==> src/rtl/aibnd_dll_ctrl_if.sv <==
// rtl/aibnd_dll_ctrl_if.sv - delay-line and phase-detector signal bundle for the AIB DLL lock controller
`timescale 1ns/1ps
interface aibnd_dll_ctrl_if;
    logic       launch;
    logic       measure;
    logic       t_up;
    logic       t_down;
    logic [2:0] i_gray;
    logic [6:0] f_gray;
    logic [9:0] pvt_ref_half_gry;

    modport master (
        output launch, measure, i_gray, f_gray, pvt_ref_half_gry,
        input  t_up, t_down
    );

    modport slave (
        input  launch, measure, i_gray, f_gray, pvt_ref_half_gry,
        output t_up, t_down
    );
endinterface

==> src/rtl/aibnd_dll_ctrl.sv <==
// rtl/aibnd_dll_ctrl.sv - AIB DLL/DCC lock controller: launch/measure sequencing and binary delay-code search
`timescale 1ns/1ps
module aibnd_dll_ctrl #(
    parameter int SETTLE_CYC = 4,
    parameter int PD_CYC     = 4,
    parameter int STEP_INIT  = 64,
    parameter int LOCK_REV   = 4,
    parameter int MAX_ITER   = 2047,
    parameter int INIT_CODE  = 512
) (
    input  logic             clk_dcd,
    input  logic             dll_reset,
    input  logic             dll_en,
    input  logic             rb_cont_cal,
    aibnd_dll_ctrl_if.master dl,
    output logic             dll_lock,
    output logic             dll_err,
    output logic [9:0]       code_bin
);
    typedef enum logic [2:0] {
        S_IDLE, S_LAUNCH, S_SETTLE, S_MEAS, S_PDWAIT, S_EVAL, S_LOCKED, S_ERR
    } state_t;
    typedef enum logic [1:0] {DIR_NONE, DIR_UP, DIR_DN} dir_t;

    state_t      state, state_nxt;
    dir_t        last_dir, last_dir_nxt;
    logic [9:0]  step, step_nxt, code_nxt, mv;
    logic [10:0] sum;
    logic [7:0]  rev_cnt, rev_nxt;
    logic [11:0] iter;
    logic [15:0] cnt;
    logic [1:0]  up_sync, dn_sync;
    logic        dir_up, dir_dn, reversal, lock_hit;

    function automatic logic [9:0] split_gray(input logic [9:0] b);
        return {b[9:7] ^ {1'b0, b[9:8]}, b[6:0] ^ {1'b0, b[6:1]}};
    endfunction

    function automatic logic [9:0] half_gray(input logic [9:0] b);
        logic [9:0] h;
        h = {1'b0, b[9:1]};
        return {h[6:0] ^ {1'b0, h[6:1]}, h[9:7] ^ {1'b0, h[9:8]}};
    endfunction

    // PD outputs are asynchronous to clk_dcd
    always_ff @(posedge clk_dcd) begin
        if (dll_reset) begin
            up_sync <= 2'b00;
            dn_sync <= 2'b00;
        end else begin
            up_sync <= {up_sync[0], dl.t_up};
            dn_sync <= {dn_sync[0], dl.t_down};
        end
    end

    always_ff @(posedge clk_dcd) begin
        if (dll_reset) state <= S_IDLE;
        else           state <= state_nxt;
    end

    // Search decision; only committed in EVAL. Once locked the search degenerates to +/-1 tracking.
    always_comb begin
        dir_up       = up_sync[1] & ~dn_sync[1];
        dir_dn       = dn_sync[1] & ~up_sync[1];
        reversal     = (dir_up && last_dir == DIR_DN) || (dir_dn && last_dir == DIR_UP);
        step_nxt     = step;
        rev_nxt      = rev_cnt;
        last_dir_nxt = last_dir;
        code_nxt     = code_bin;
        if (reversal && !dll_lock) begin
            step_nxt = (step > 10'd1) ? (step >> 1) : 10'd1;
            if (step_nxt == 10'd1) rev_nxt = rev_cnt + 8'd1;
        end
        mv  = dll_lock ? 10'd1 : step_nxt;
        sum = {1'b0, code_bin} + {1'b0, mv};
        if (dir_up) begin
            code_nxt     = sum[10] ? 10'h3ff : sum[9:0];
            last_dir_nxt = DIR_UP;
        end else if (dir_dn) begin
            code_nxt     = (code_bin < mv) ? 10'd0 : (code_bin - mv);
            last_dir_nxt = DIR_DN;
        end
        lock_hit = !dll_lock && (rev_nxt >= 8'(LOCK_REV));
    end

    always_comb begin
        state_nxt = state;
        if (!dll_en) begin
            state_nxt = S_IDLE;
        end else begin
            case (state)
                S_IDLE:   state_nxt = S_LAUNCH;
                S_LAUNCH: state_nxt = S_SETTLE;
                S_SETTLE: if (cnt == 16'd0) state_nxt = S_MEAS;
                S_MEAS:   state_nxt = S_PDWAIT;
                S_PDWAIT: if (cnt == 16'd0) state_nxt = S_EVAL;
                S_EVAL: begin
                    if (dll_lock || lock_hit)            state_nxt = S_LOCKED;
                    else if (iter == 12'(MAX_ITER - 1))  state_nxt = S_ERR;
                    else                                 state_nxt = S_LAUNCH;
                end
                S_LOCKED: if (rb_cont_cal) state_nxt = S_LAUNCH;
                S_ERR:    state_nxt = S_ERR;
                default:  state_nxt = S_IDLE;
            endcase
        end
    end

    always_comb begin
        dl.launch  = (state == S_LAUNCH);
        dl.measure = (state == S_MEAS);
        dll_err    = (state == S_ERR);
    end

    // Dropping dll_en keeps the code so a re-enable resumes from the last position.
    always_ff @(posedge clk_dcd) begin
        if (dll_reset) begin
            code_bin               <= 10'(INIT_CODE);
            {dl.i_gray, dl.f_gray} <= split_gray(10'(INIT_CODE));
            dl.pvt_ref_half_gry    <= 10'd0;
            step                   <= 10'(STEP_INIT);
            rev_cnt                <= 8'd0;
            iter                   <= 12'd0;
            last_dir               <= DIR_NONE;
            cnt                    <= 16'd0;
            dll_lock               <= 1'b0;
        end else if (!dll_en) begin
            step     <= 10'(STEP_INIT);
            rev_cnt  <= 8'd0;
            iter     <= 12'd0;
            last_dir <= DIR_NONE;
            dll_lock <= 1'b0;
        end else begin
            case (state)
                S_LAUNCH: cnt <= 16'(SETTLE_CYC - 1);
                S_MEAS:   cnt <= 16'(PD_CYC - 1);
                S_SETTLE, S_PDWAIT: if (cnt != 16'd0) cnt <= cnt - 16'd1;
                S_EVAL: begin
                    code_bin               <= code_nxt;
                    {dl.i_gray, dl.f_gray} <= split_gray(code_nxt);
                    step                   <= step_nxt;
                    rev_cnt                <= rev_nxt;
                    last_dir               <= last_dir_nxt;
                    if (!dll_lock) iter <= iter + 12'd1;
                    if (dll_lock || lock_hit) begin
                        dll_lock            <= 1'b1;
                        dl.pvt_ref_half_gry <= half_gray(code_nxt);
                    end
                end
                default: ;
            endcase
        end
    end
endmodule

==> src/flat_wrapper.sv <==
// flat-port wrapper written by rule: the top's interface ports become plain ports
module aibnd_dll_ctrl_flat 
#(
    parameter int SETTLE_CYC = 4,
    parameter int PD_CYC     = 4,
    parameter int STEP_INIT  = 64,
    parameter int LOCK_REV   = 4,
    parameter int MAX_ITER   = 2047,
    parameter int INIT_CODE  = 512
)
  (clk_dcd, dll_reset, dll_en, rb_cont_cal, dll_lock, dll_err, code_bin, dl_launch, dl_measure, dl_i_gray, dl_f_gray, dl_pvt_ref_half_gry, dl_t_up, dl_t_down);
  aibnd_dll_ctrl_if dl_i ();
  input  logic clk_dcd;
  input  logic dll_reset;
  input  logic dll_en;
  input  logic rb_cont_cal;
  output logic dll_lock;
  output logic dll_err;
  output logic [9:0] code_bin;
  output wire logic [$bits(dl_i.launch)-1:0] dl_launch;
  output wire logic [$bits(dl_i.measure)-1:0] dl_measure;
  output wire logic [$bits(dl_i.i_gray)-1:0] dl_i_gray;
  output wire logic [$bits(dl_i.f_gray)-1:0] dl_f_gray;
  output wire logic [$bits(dl_i.pvt_ref_half_gry)-1:0] dl_pvt_ref_half_gry;
  input wire logic [$bits(dl_i.t_up)-1:0] dl_t_up;
  input wire logic [$bits(dl_i.t_down)-1:0] dl_t_down;
  assign dl_launch = dl_i.launch;
  assign dl_measure = dl_i.measure;
  assign dl_i_gray = dl_i.i_gray;
  assign dl_f_gray = dl_i.f_gray;
  assign dl_pvt_ref_half_gry = dl_i.pvt_ref_half_gry;
  assign dl_i.t_up = dl_t_up;
  assign dl_i.t_down = dl_t_down;
  aibnd_dll_ctrl #(.SETTLE_CYC(SETTLE_CYC), .PD_CYC(PD_CYC), .STEP_INIT(STEP_INIT), .LOCK_REV(LOCK_REV), .MAX_ITER(MAX_ITER), .INIT_CODE(INIT_CODE)) u_core (.clk_dcd(clk_dcd), .dll_reset(dll_reset), .dll_en(dll_en), .rb_cont_cal(rb_cont_cal), .dl(dl_i), .dll_lock(dll_lock), .dll_err(dll_err), .code_bin(code_bin));
endmodule
==> config.mk <==
export PLATFORM = ihp-sg13g2
export DESIGN_NAME = aibnd_dll_ctrl_flat
export DESIGN_NICKNAME = d
export VERILOG_FILES = /design/src/rtl/aibnd_dll_ctrl_if.sv /design/src/rtl/aibnd_dll_ctrl.sv /design/src/flat_wrapper.sv
export SDC_FILE = /design/constraint.sdc
export NUM_CORES = 1
export LEC_CHECK = 0
export BUFFER_PORTS_ARGS = -buffer_cell sg13g2_buf_2
export CORE_ASPECT_RATIO = 0.8
export CORE_MARGIN = 18
export CORE_UTILIZATION = 56
export CTS_CLUSTER_DIAMETER = 150
export CTS_CLUSTER_SIZE = 7
export DETAILED_ROUTE_END_ITERATION = 8
export GPL_TIMING_DRIVEN = 1
export PLACE_DENSITY = 0.77
export REMOVE_ABC_BUFFERS = 1
export SLEW_MARGIN = 20
export SYNTH_ARGS = -nofsm -noshare
export SYNTH_HDL_FRONTEND = slang
export SYNTH_SLANG_ARGS = --single-unit
==> constraint.sdc <==
create_clock -name clk_dcd -period 2.3 [get_ports clk_dcd]
set_input_delay 0.115 -clock clk_dcd [delete_from_list [all_inputs] [get_ports clk_dcd]]
set_output_delay 0.115 -clock clk_dcd [all_outputs]
set_load 0.02 [all_outputs]
==> flow_metrics.env, run 1 <==
export IMPL_antennaDiodeCount=0
export IMPL_grt_usage_pct=11.4
export IMPL_reg2regPathDepth=20
export IMPL_num_vias=7204
export IMPL_netlist_area_sq_um=11300
export IMPL_first_iter_violations=738
export IMPL_fill_cells=879
export IMPL_syn_to_final_growth_pct=30.2
export IMPL_fp_dieH_um=163
export IMPL_grt_ovfl_total=0
export IMPL_reg2reg_slack_ns=-0.28
export IMPL_ant_nets=0
export IMPL_ir_drop_mv=8.10
export IMPL_drv_slew=0
export IMPL_start_kind="flip-flop"
export IMPL_die_area_sq_um=31700
export IMPL_violations="fanout limit, setup timing"
export IMPL_final_common_cell="buf_1"
export IMPL_path_clk_slew_ns=0.03
export IMPL_io_buffers=38
export IMPL_ys_seq_elements=83
export IMPL_hpwl_um=19400
export IMPL_routed_wirelength_um=27300
export IMPL_worstSetupPathType="flip-flop to flip-flop"
export IMPL_start_util_pct=57.2
export IMPL_metal4_length_um=2840
export IMPL_synth_ff_type="dfrbpq_1"
export IMPL_finalNetCount=1140
export IMPL_wl_metal3_um=10600
export IMPL_min_delay_start="dll_reset"
export IMPL_post_route_util_pct=74.4
export IMPL_drv_cap=0
export IMPL_hp_class="primary input to flip-flop"
export IMPL_fin_ws_ns=-0.282
export IMPL_fmax_mhz=387
export IMPL_maxSlewHeadroom_pct=85.1
export IMPL_drive_above_1_share_pct=13.7
export IMPL_avgSynthCellArea_sq_um=13.5
export IMPL_endpoint="u_core.dl.i_gray[0]"
export IMPL_clockBufferDepth=2
export IMPL_route_detailed_drc=0
export IMPL_wire_per_inst_um=23.9
export IMPL_antenna_found_initial=0
export IMPL_tightestPinTransition_ns=0.375
export IMPL_whs_ns=0.0451
export IMPL_clockRootBuffer="buf_8"
export IMPL_drv_fanout=1
export IMPL_grt_max_degree=17
export IMPL_setup_viol=27
export IMPL_cts_buffers=17
export IMPL_insertion_delay_ns=0.30
export IMPL_post_route_period_util_pct=112
export IMPL_p_leak_nw=416
export IMPL_end_kind="flip-flop"
export IMPL_cts_max_level=4
export IMPL_power_density_nw_per_um2=259
export IMPL_hold_viol=0
export IMPL_vias_per_cell=6.29
export IMPL_skew_ns=0.0129
export IMPL_timing_rr_end="u_core.dl.i_gray[0]"
export IMPL_r2r_start="u_core.up_sync[1]"
export IMPL_die_w_um=195
export IMPL_cts_tree="built"
export IMPL_grt_pass1_vias=6796
export IMPL_ios=40
export IMPL_grt_pass1_wl_um=43600
export IMPL_gp_congestion=0.542
export IMPL_firstDrtPassIters=5
export IMPL_clock_sinks=83
export IMPL_rsz0062_at_grt="yes"
export IMPL_netlist_instances=834
export IMPL_yosysWarnings=1
export IMPL_critPathArrivalTime_ns=2.75
export IMPL_wl_metal2_um=13900
export IMPL_yosysSeqAreaShare_pct=36.0
export IMPL_required_ns=2.47
export IMPL_cp_startpoint="u_core.up_sync[1]"
export IMPL_path_max_fanout=4
export IMPL_n_tap_cell=0
export IMPL_min_period_ns=2.58
export IMPL_rows=33
export IMPL_synthDistinctLibCells=39
export IMPL_core_area_sq_um=19800
export IMPL_final_cell_mix="buf_1, nor2_1, nand2_1"
export IMPL_outcome="complete, but fails checks"
==> final cells by class <==
| type | count | area (sq um) | share of cell area, % |
|---|---|---|---|
| clock buffer | 17 | 749 | 5.09 |
| clock inverter | 13 | 70.8 | 0.481 |
| inverter | 22 | 120 | 0.814 |
| multi-input combinational | 643 | 6600 | 44.9 |
| sequential | 83 | 4070 | 27.7 |
| tie | 84 | 610 | 4.15 |
| timing repair buffer | 283 | 2480 | 16.9 |
==> metrics by stage <==
step / instance area (sq um) / std cells / total power, mW / TNS, ns / setup WS [ns]
floorplan: 11200 / 832 / 2.17 / -37.25 / -1.46
global placement: 12900 / 1043 / 2.24 / -4.07 / -0.229
detailed placement: 12900 / 1044 / 2.25 / -11.97 / -0.511
CTS: 14500 / 1127 / 3.80 / -3.11 / -0.164
global route: 14700 / 1145 / 3.92 / -11.05 / -0.461
finish: 14700 / 1145 / 3.81 / -6.25 / -0.282
==> cells by family after synthesis <==
family	count (synthesis)	synth area share (%)
AO/OA/AOI/OAI	185	16.7
XOR/XNOR	46	5.91
buffers and inverters	106	7.34
flip-flops	83	36.0
multiplexers	24	3.87
other	2	0.129
AND/OR/NAND/NOR	388	30.0
==> synth_stat cells, types with 13 or more instances <==
cell type / instances / share of area [%]
nor2_1: 107 / 6.9
nand2_1: 89 / 5.7
dfrbpq_1: 83 / 36
buf_1: 68 / 4.4
o21ai_1: 66 / 5.3
a21oi_1: 63 / 5.1
nand3_1: 36 / 2.9
nor2b_1: 30 / 2.4
xnor2_1: 29 / 3.7
nor3_1: 27 / 2.2
a221oi_1: 24 / 3.1
mux2_1: 23 / 3.7
a22oi_1: 22 / 2.1
inv_1: 22 / 1.1
and2_1: 19 / 1.5
xor2_1: 17 / 2.2
nor4_1: 15 / 1.4
nand4_1: 13 / 1.3
==> critical path: stages (launching register included) <==
cell      delay [ns]
dfrbpq_2        0.20
nor2b_2         0.11
a22oi_1         0.11
buf_4           0.12
buf_8           0.08
buf_2           0.09
mux2_2          0.18
buf_8           0.09
a21oi_2         0.05
o21ai_1         0.16
a22oi_1         0.11
buf_2           0.11
nor4_2          0.20
nor3_2          0.09
buf_1           0.11
buf_1           0.08
a221oi_1        0.14
buf_2           0.13
buf_1           0.11
nand3_1         0.10
nand4_1         0.08
==> power by group <==
group | switching, mW | internal (mW) | total, mW
logic | 0.172 | 0.0930 | 0.265
clock network | 0.487 | 1.06 | 1.54
registers | 0.0156 | 1.98 | 2.00
total | 0.675 | 3.13 | 3.81
==> flip-flops by register name, indices dropped and copies added, names as in the netlist <==
name                        flops
u_core.up_sync                  2
u_core.state                    3
u_core.dl.f_gray                6
u_core.rev_cnt                  8
u_core.last_dir                 2
u_core.dl.pvt_ref_half_gry      9
u_core.dn_sync                  2
u_core.iter                    12
u_core.code_bin                10
u_core.cnt                     16
u_core.step                    10
u_core.dll_lock                 1
u_core.dl.i_gray                2
==> what timing repair did <==
action | 4_1_cts | 5_1_grt
hold endpoints to repair | 2 | 0
pin swaps | 81 | 46
setup buffers | 56 | 21
hold buffers | 2 | 0
setup endpoints to repair | 27 | 38
resized for setup | 49 | 26
==> worst min-delay path by stage <==
stage,end,slack (ns),depth (start not counted)
floorplan,u_core.cnt[10],0.17,1
global placement,u_core.dn_sync[1],0.25,1
detailed placement,u_core.dn_sync[1],0.25,1
CTS,u_core.code_bin[4],0.003,2
global route,u_core.code_bin[4],0.05,2
finish,u_core.code_bin[4],0.05,2
==> layer usage <==
layer / up-vias / global-route usage (%) / part of all wire [%]
Metal5: - / 0 / 0.029
Metal4: 5 / 0.976 / 10
Metal3: 485 / 15.5 / 39
Metal2: 3238 / 31.5 / 51
Metal1: 3476 / - / -
Power figures use the tool's default switching activity.
==> run 2: changes to the inputs <==
- ABC_AREA: not set -> 1
- CORE_UTILIZATION: 56 -> 55
==> run 2 against run 1 <==
  * The flow still finishes with violations (fanout limit, setup timing)
  * Clock-buffer cell count is the same
  * Sequential power is essentially flat
  * Wire length shrank 26%
  * Synthesized area shrank 18%
  * Die area shrank 13%
  * First-iteration DRC count shrank 36%
  * Critical path type unchanged
  * Critical endpoint is now u_core.dl.pvt_ref_half_gry[6]
  * Largest power group unchanged
==> flow_metrics.env, run 2 <==
export IMPL_fp_dieH_um=152
export IMPL_p_total_mw=3.90
export IMPL_netlist_top_cells_area="dfrbpq_1, nand2_1, o21ai_1"
export IMPL_io_buffers=38
export IMPL_hp_class="primary input to flip-flop"
export IMPL_ios=40
export IMPL_routed_wirelength_um=20300
export IMPL_min_period_ns=2.58
export IMPL_clockBufferDepth=2
export IMPL_cts_tree="built"
export IMPL_avgSynthCellArea_sq_um=13.5
export IMPL_skew_ns=0.00463
export IMPL_grt_pass1_vias=5144
export IMPL_required_ns=2.47
export IMPL_yosys_area_share_simple_pct=29.0
export IMPL_drv_fanout=1
export IMPL_gp_congestion=0.481
export IMPL_end_kind="flip-flop"
export IMPL_violations="fanout limit, setup timing"
export IMPL_start_util_pct=56.5
export IMPL_num_vias=5516
export IMPL_synth_commonest_cells="nand2_1, inv_1, dfrbpq_1, nor2_1, o21ai_1"
export IMPL_cts_max_level=4
export IMPL_post_route_period_util_pct=112
export IMPL_final_common_cell="buf_1"
export IMPL_rows=30
export IMPL_grt_max_degree=17
export IMPL_route_detailed_drc=0
export IMPL_post_route_util_pct=77.3
export IMPL_n_tap_cell=0
export IMPL_path_max_fanout=5
export IMPL_synth_mux_area_share_pct=0
export IMPL_drv_slew=0
export IMPL_syn_to_final_growth_pct=36.8
export IMPL_ys_seq_elements=83
export IMPL_synth_ff_type="dfrbpq_1"
export IMPL_setup_viol=28
export IMPL_die_w_um=181
export IMPL_cts_buffers=17
export IMPL_p_leak_nw=332
export IMPL_grt_usage_pct=9.51
export IMPL_vias_per_cell=5.54
export IMPL_fmax_mhz=387
export IMPL_finalNetCount=991
export IMPL_rsz0062_at_grt="yes"
export IMPL_path_clk_slew_ns=0.03
export IMPL_yosysSeqAreaShare_pct=43.8
export IMPL_maxSlewHeadroom_pct=86.5
export IMPL_synth_comb_area_leader="simple AND/OR/NAND/NOR gates"
export IMPL_netlist_area_sq_um=9280
export IMPL_grt_ovfl_total=0
export IMPL_ir_drop_mv=19.4
export IMPL_insertion_delay_ns=0.29
export IMPL_wire_per_inst_um=20.4
export IMPL_fin_ws_ns=-0.284
export IMPL_synth_compound_area_share_pct=14.4
export IMPL_synth_top_area_share_pct=43.8
export IMPL_pre_cts_ws_ns=-0.165
export IMPL_start_kind="flip-flop"
export IMPL_reg_top3="u_core.cnt: 16 flops, u_core.iter: 12 flops"
export IMPL_synth_xor_xnor_area_share_pct=4.53
export IMPL_antennaDiodeCount=0
export IMPL_core_area_sq_um=16400
export IMPL_final_cell_mix="buf_1, tiehi, inv_1"
export IMPL_final_cells=996
export IMPL_yosysWarnings=1
export IMPL_antenna_found_initial=0
export IMPL_synthDistinctLibCells=33
export IMPL_yosysMostFrequentCell="nand2_1"
export IMPL_die_area_sq_um=27600
export IMPL_post_place_cells=852
export IMPL_clock_sinks=83
export IMPL_top_register="u_core.cnt"
export IMPL_hpwl_um=12900
export IMPL_largest_reg_flops=16
export IMPL_drv_cap=0
export IMPL_tightestPinTransition_ns=0.339
export IMPL_netlist_instances=689
export IMPL_hold_viol=0
export IMPL_firstDrtPassIters=5
export IMPL_clockRootBuffer="buf_8"
export IMPL_critPathArrivalTime_ns=2.75
export IMPL_power_density_nw_per_um2=307
export IMPL_first_iter_violations=476
export IMPL_outcome="complete, but fails checks"
export IMPL_worstSetupPathType="flip-flop to flip-flop"
export IMPL_yosysTopAreaCell="dfrbpq_1"
export IMPL_ant_nets=0
export IMPL_grt_pass1_wl_um=31200
export IMPL_drive_above_1_share_pct=24.4
[run 2: power by group]
part,internal (mW),switching (mW)
combinational,0.137,0.221
sequential,1.98,0.0132
clock,1.06,0.492
[run 2: final timing paths]
check / from / endpoint / slack, ns / cells past startpoint
worst max-delay path: u_core.last_dir[0] / u_core.dl.pvt_ref_half_gry[6] / -0.28 / 27
worst min-delay path: dll_en / u_core.rev_cnt[1] / 0.25 / 5
worst min register to register: u_core.dn_sync[0] / u_core.dn_sync[1] / 0.28 / 1
worst max register to register: u_core.last_dir[0] / u_core.dl.pvt_ref_half_gry[6] / -0.28 / 27
[run 2: stage by stage]
stage | cell area (sq um) | hold slack (ns) | setup TNS, ns
global placement | 10500 | 0.268 | -0.0347
CTS | 12300 | 0.217 | -0.0693
floorplan | 9630 | 0.168 | -8.29
finish | 12700 | 0.255 | -5.15
detailed placement | 10500 | 0.273 | -3.45
global route | 12700 | 0.270 | -12.01
[run 2: cell type report]
type,instances,area [sq um]
Clock buffer,17,749
Fill cell,676,3740
Inverter,91,535
Sequential cell,83,4080
Multi-Input combinational cell,485,4730
Timing Repair Buffer,223,1940
Clock inverter,13,70.8
Tie cell,84,610
[run 2: per-layer routing]
layer   vias up  track usage (%)  routed length (um)
Metal1     2784                -                   -
Metal2     2440             26.1               11000
Metal3      290             12.9                7630
Metal4        2            0.682                1680
Metal5        -                0                  32
[run 2: critical path, cell delays in order (launching register included)]
cell and delay (ns):
dfrbpq_2 0.20, inv_2 0.03, nor2_2 0.07, nand2_2 0.06
nand2_2 0.06, nand2_2 0.10, buf_8 0.11, buf_1 0.07
nand2b_1 0.04, o21ai_1 0.08, nor2_2 0.09, xnor2_1 0.19
inv_2 0.08, nand2_2 0.04, nand2_2 0.06, nand2_2 0.05
nand2_2 0.06, nand2_2 0.04, nand3_1 0.11, nand3_1 0.10
nand2_2 0.08, nand2_2 0.05, buf_8 0.08, nand4_1 0.21
nand2_1 0.09, nand2_2 0.08, xnor2_1 0.13, a21oi_1 0.08
[run 2: logic make-up (layout without fill, tap and decap cells)]
group | Yosys count | after routing
buffers and inverters | 119 | 344
xor gates and xnor gates | 29 | 29
and+or+nand+nor | 312 | 312
AOI/OAI and AO/OA | 144 | 144
other | 2 | 84
DFF | 83 | 83
[run 2: timing repair]
action,CTS,global route
hold buffers,3,0
resized for setup,44,66
hold endpoints to repair,5,0
setup buffers,89,34
endpoints found under the setup margin,42,47
pin swaps,34,59
==> run 3: changes to the inputs <==
- SETUP_SLACK_MARGIN: not set -> 0.1
==> run 3 against run 2 <==
  * The run still ends with fanout limit, setup timing unresolved
  * Clock-buffer cell count unchanged
  * First-iteration DRC count is 43% higher
  * Fmax shrank 5.7%
  * Utilization is 6.4 points higher
  * Via count up 18%
  * Sequential share of layout area down 2.5 points
  * Register-to-register slack got worse by 0.16 ns
  * Highest routed layer unchanged
==> flow_metrics.env, run 3 (same netlist as run 2, synthesis figures left out) <==
export IMPL_p_leak_nw=296
export IMPL_cp_startpoint="u_core.cnt[1]"
export IMPL_reg2regPathDepth=32
export IMPL_worstSetupPathType="flip-flop to flip-flop"
export IMPL_violations="fanout limit, setup timing"
export IMPL_antenna_found_initial=0
export IMPL_grt_pass1_vias=5699
export IMPL_cts_buffers=17
export IMPL_fmax_mhz=365
export IMPL_syn_to_final_growth_pct=48.3
export IMPL_end_kind="flip-flop"
export IMPL_drv_fanout=1
export IMPL_gp_congestion=0.481
export IMPL_first_iter_violations=680
export IMPL_multi_input_area_sq_um=4800
export IMPL_antennaDiodeCount=0
export IMPL_reg_top3="u_core.cnt: 16 flops, u_core.iter: 12 flops"
export IMPL_start_kind="flip-flop"
export IMPL_ios=40
export IMPL_drv_slew=0
export IMPL_ant_nets=0
export IMPL_hpwl_um=12900
export IMPL_min_delay_start="dll_reset"
export IMPL_skew_ns=0.0115
export IMPL_hp_class="primary input to flip-flop"
export IMPL_fill_cells=555
export IMPL_finalNetCount=1095
export IMPL_io_buffers=38
export IMPL_r2r_start="u_core.cnt[1]"
export IMPL_timing_rr_end="u_core.cnt[12]"
export IMPL_worstHoldPathCells=4
export IMPL_fin_ws_ns=-0.441
export IMPL_num_vias=6501
export IMPL_slowest_stage="dfrbpq_1"
export IMPL_fin_setup_tns_ns=-13.56
export IMPL_outcome="complete, but fails checks"
export IMPL_cts_tree="built"
export IMPL_vias_per_cell=5.91
export IMPL_max_stage_delay_ns=0.19
export IMPL_tightestPinTransition_ns=0.329
export IMPL_die_area_sq_um=27600
export IMPL_rsz0062_at_grt="yes"
export IMPL_top_register="u_core.cnt"
export IMPL_insertion_delay_ns=0.30
export IMPL_fp_dieH_um=152
export IMPL_final_common_cell="buf_1"
export IMPL_grt_usage_pct=10.9
export IMPL_critPathArrivalTime_ns=2.91
export IMPL_routed_wirelength_um=27100
export IMPL_maxSlewHeadroom_pct=86.9
export IMPL_largest_reg_flops=16
export IMPL_grt_max_degree=17
export IMPL_min_period_ns=2.74
export IMPL_hold_viol=0
export IMPL_n_tap_cell=0
export IMPL_core_area_sq_um=16400
export IMPL_ir_drop_mv=5.87
export IMPL_power_density_nw_per_um2=320
export IMPL_start_util_pct=56.5
export IMPL_regArea_sq_um=4080
export IMPL_wire_per_inst_um=24.7
export IMPL_route_detailed_drc=0
export IMPL_hold_end="u_core.code_bin[4]"
export IMPL_path_clk_slew_ns=0.03
export IMPL_rows=30
export IMPL_required_ns=2.46
export IMPL_path_max_fanout=2
export IMPL_drv_cap=0
export IMPL_grt_ovfl_total=0
export IMPL_setup_viol=47
export IMPL_clockBufferDepth=2
export IMPL_grt_pass1_wl_um=35500
export IMPL_final_cell_mix="buf_1, inv_1, tiehi"
export IMPL_clock_sinks=83
export IMPL_reg2reg_slack_ns=-0.44
export IMPL_drive_above_1_share_pct=27.3
export IMPL_die_w_um=181
export IMPL_post_route_period_util_pct=119
export IMPL_cts_max_level=4
export IMPL_pre_cts_ws_ns=-0.165
export IMPL_crit_top_cell="buf_1"
export IMPL_clockRootBuffer="buf_8"
export IMPL_firstDrtPassIters=7
==> run 3: cell count changes in the layout (fill, tap and decap cells not counted), moves of 4 or more <==
cell | previous run | this run
nor2_1 | 63 | 56
buf_8 | 10 | 20
buf_1 | 158 | 222
a21oi_2 | 19 | 26
nor2_2 | 31 | 38
buf_2 | 50 | 78
a21oi_1 | 51 | 44
nand2_1 | 67 | 63
nand2_2 | 75 | 79
==> run 3: area by class of cell <==
class                           instances  share of cell area, %
Multi-Input combinational cell        485                   34.9
Clock buffer                           17                   5.44
Tie cell                               84                   4.43
Timing Repair Buffer                  327                   21.2
Clock inverter                         13                  0.514
Sequential cell                        83                   29.6
Inverter                               91                   3.88
==> run 3: what timing repair did <==
action	4_1_cts	5_1_grt
setup buffers	166	49
endpoints found under the setup margin	46	47
hold endpoints to repair	5	0
resized for setup	84	90
pin swaps	62	58
hold buffers	3	0
==> run 3: worst max-delay path by stage <==
stage / endpoint / slack, ns / cells past startpoint
final: u_core.cnt[12] / -0.44 / 32
after detailed placement: u_core.cnt[2] / -0.16 / 28
after global placement: u_core.cnt[2] / -0.01 / 28
after CTS: u_core.dl.f_gray[0] / -0.003 / 29
after global routing: u_core.cnt[9] / -0.58 / 33
after floorplan: u_core.dl.f_gray[0] / -0.36 / 10
==> run 3: metal layers <==
| metal | wire length [um] | track usage [%] |
|---|---|---|
| Metal5 | 18 | 0 |
| Metal4 | 4520 | 1.51 |
| Metal3 | 9220 | 14.3 |
| Metal2 | 13400 | 30.0 |
==> run 3: power by group <==
part           internal (mW)  switching (mW)  total, mW
registers               1.98          0.0166       2.00
clock network           1.06           0.516       1.57
logic                  0.415           0.408      0.824
==> run 3: worst max-delay path, delay by kind of cell, from the launching register on <==
family	cells	cell delay (ns)
AND/OR/NAND/NOR	11	0.88
buffers and inverters	19	1.27
AO/OA/AOI/OAI	2	0.26
flip-flops	1	0.19
==> run 3: metrics by stage <==
| step | std cells | instance area, sq um | hold slack [ns] | power, mW | utilization, % |
|---|---|---|---|---|---|
| floorplan | 743 | 9630 | 0.168 | 2.19 | - |
| global placement | 852 | 10500 | 0.268 | 2.24 | 64.2 |
| detailed placement | 852 | 10500 | 0.273 | 2.25 | 64.2 |
| CTS | 1051 | 13000 | 0.155 | 4.04 | 79.2 |
| global route | 1100 | 13800 | 0.225 | 4.52 | 83.7 |
| finish | 1100 | 13800 | 0.218 | 4.40 | 83.7 |
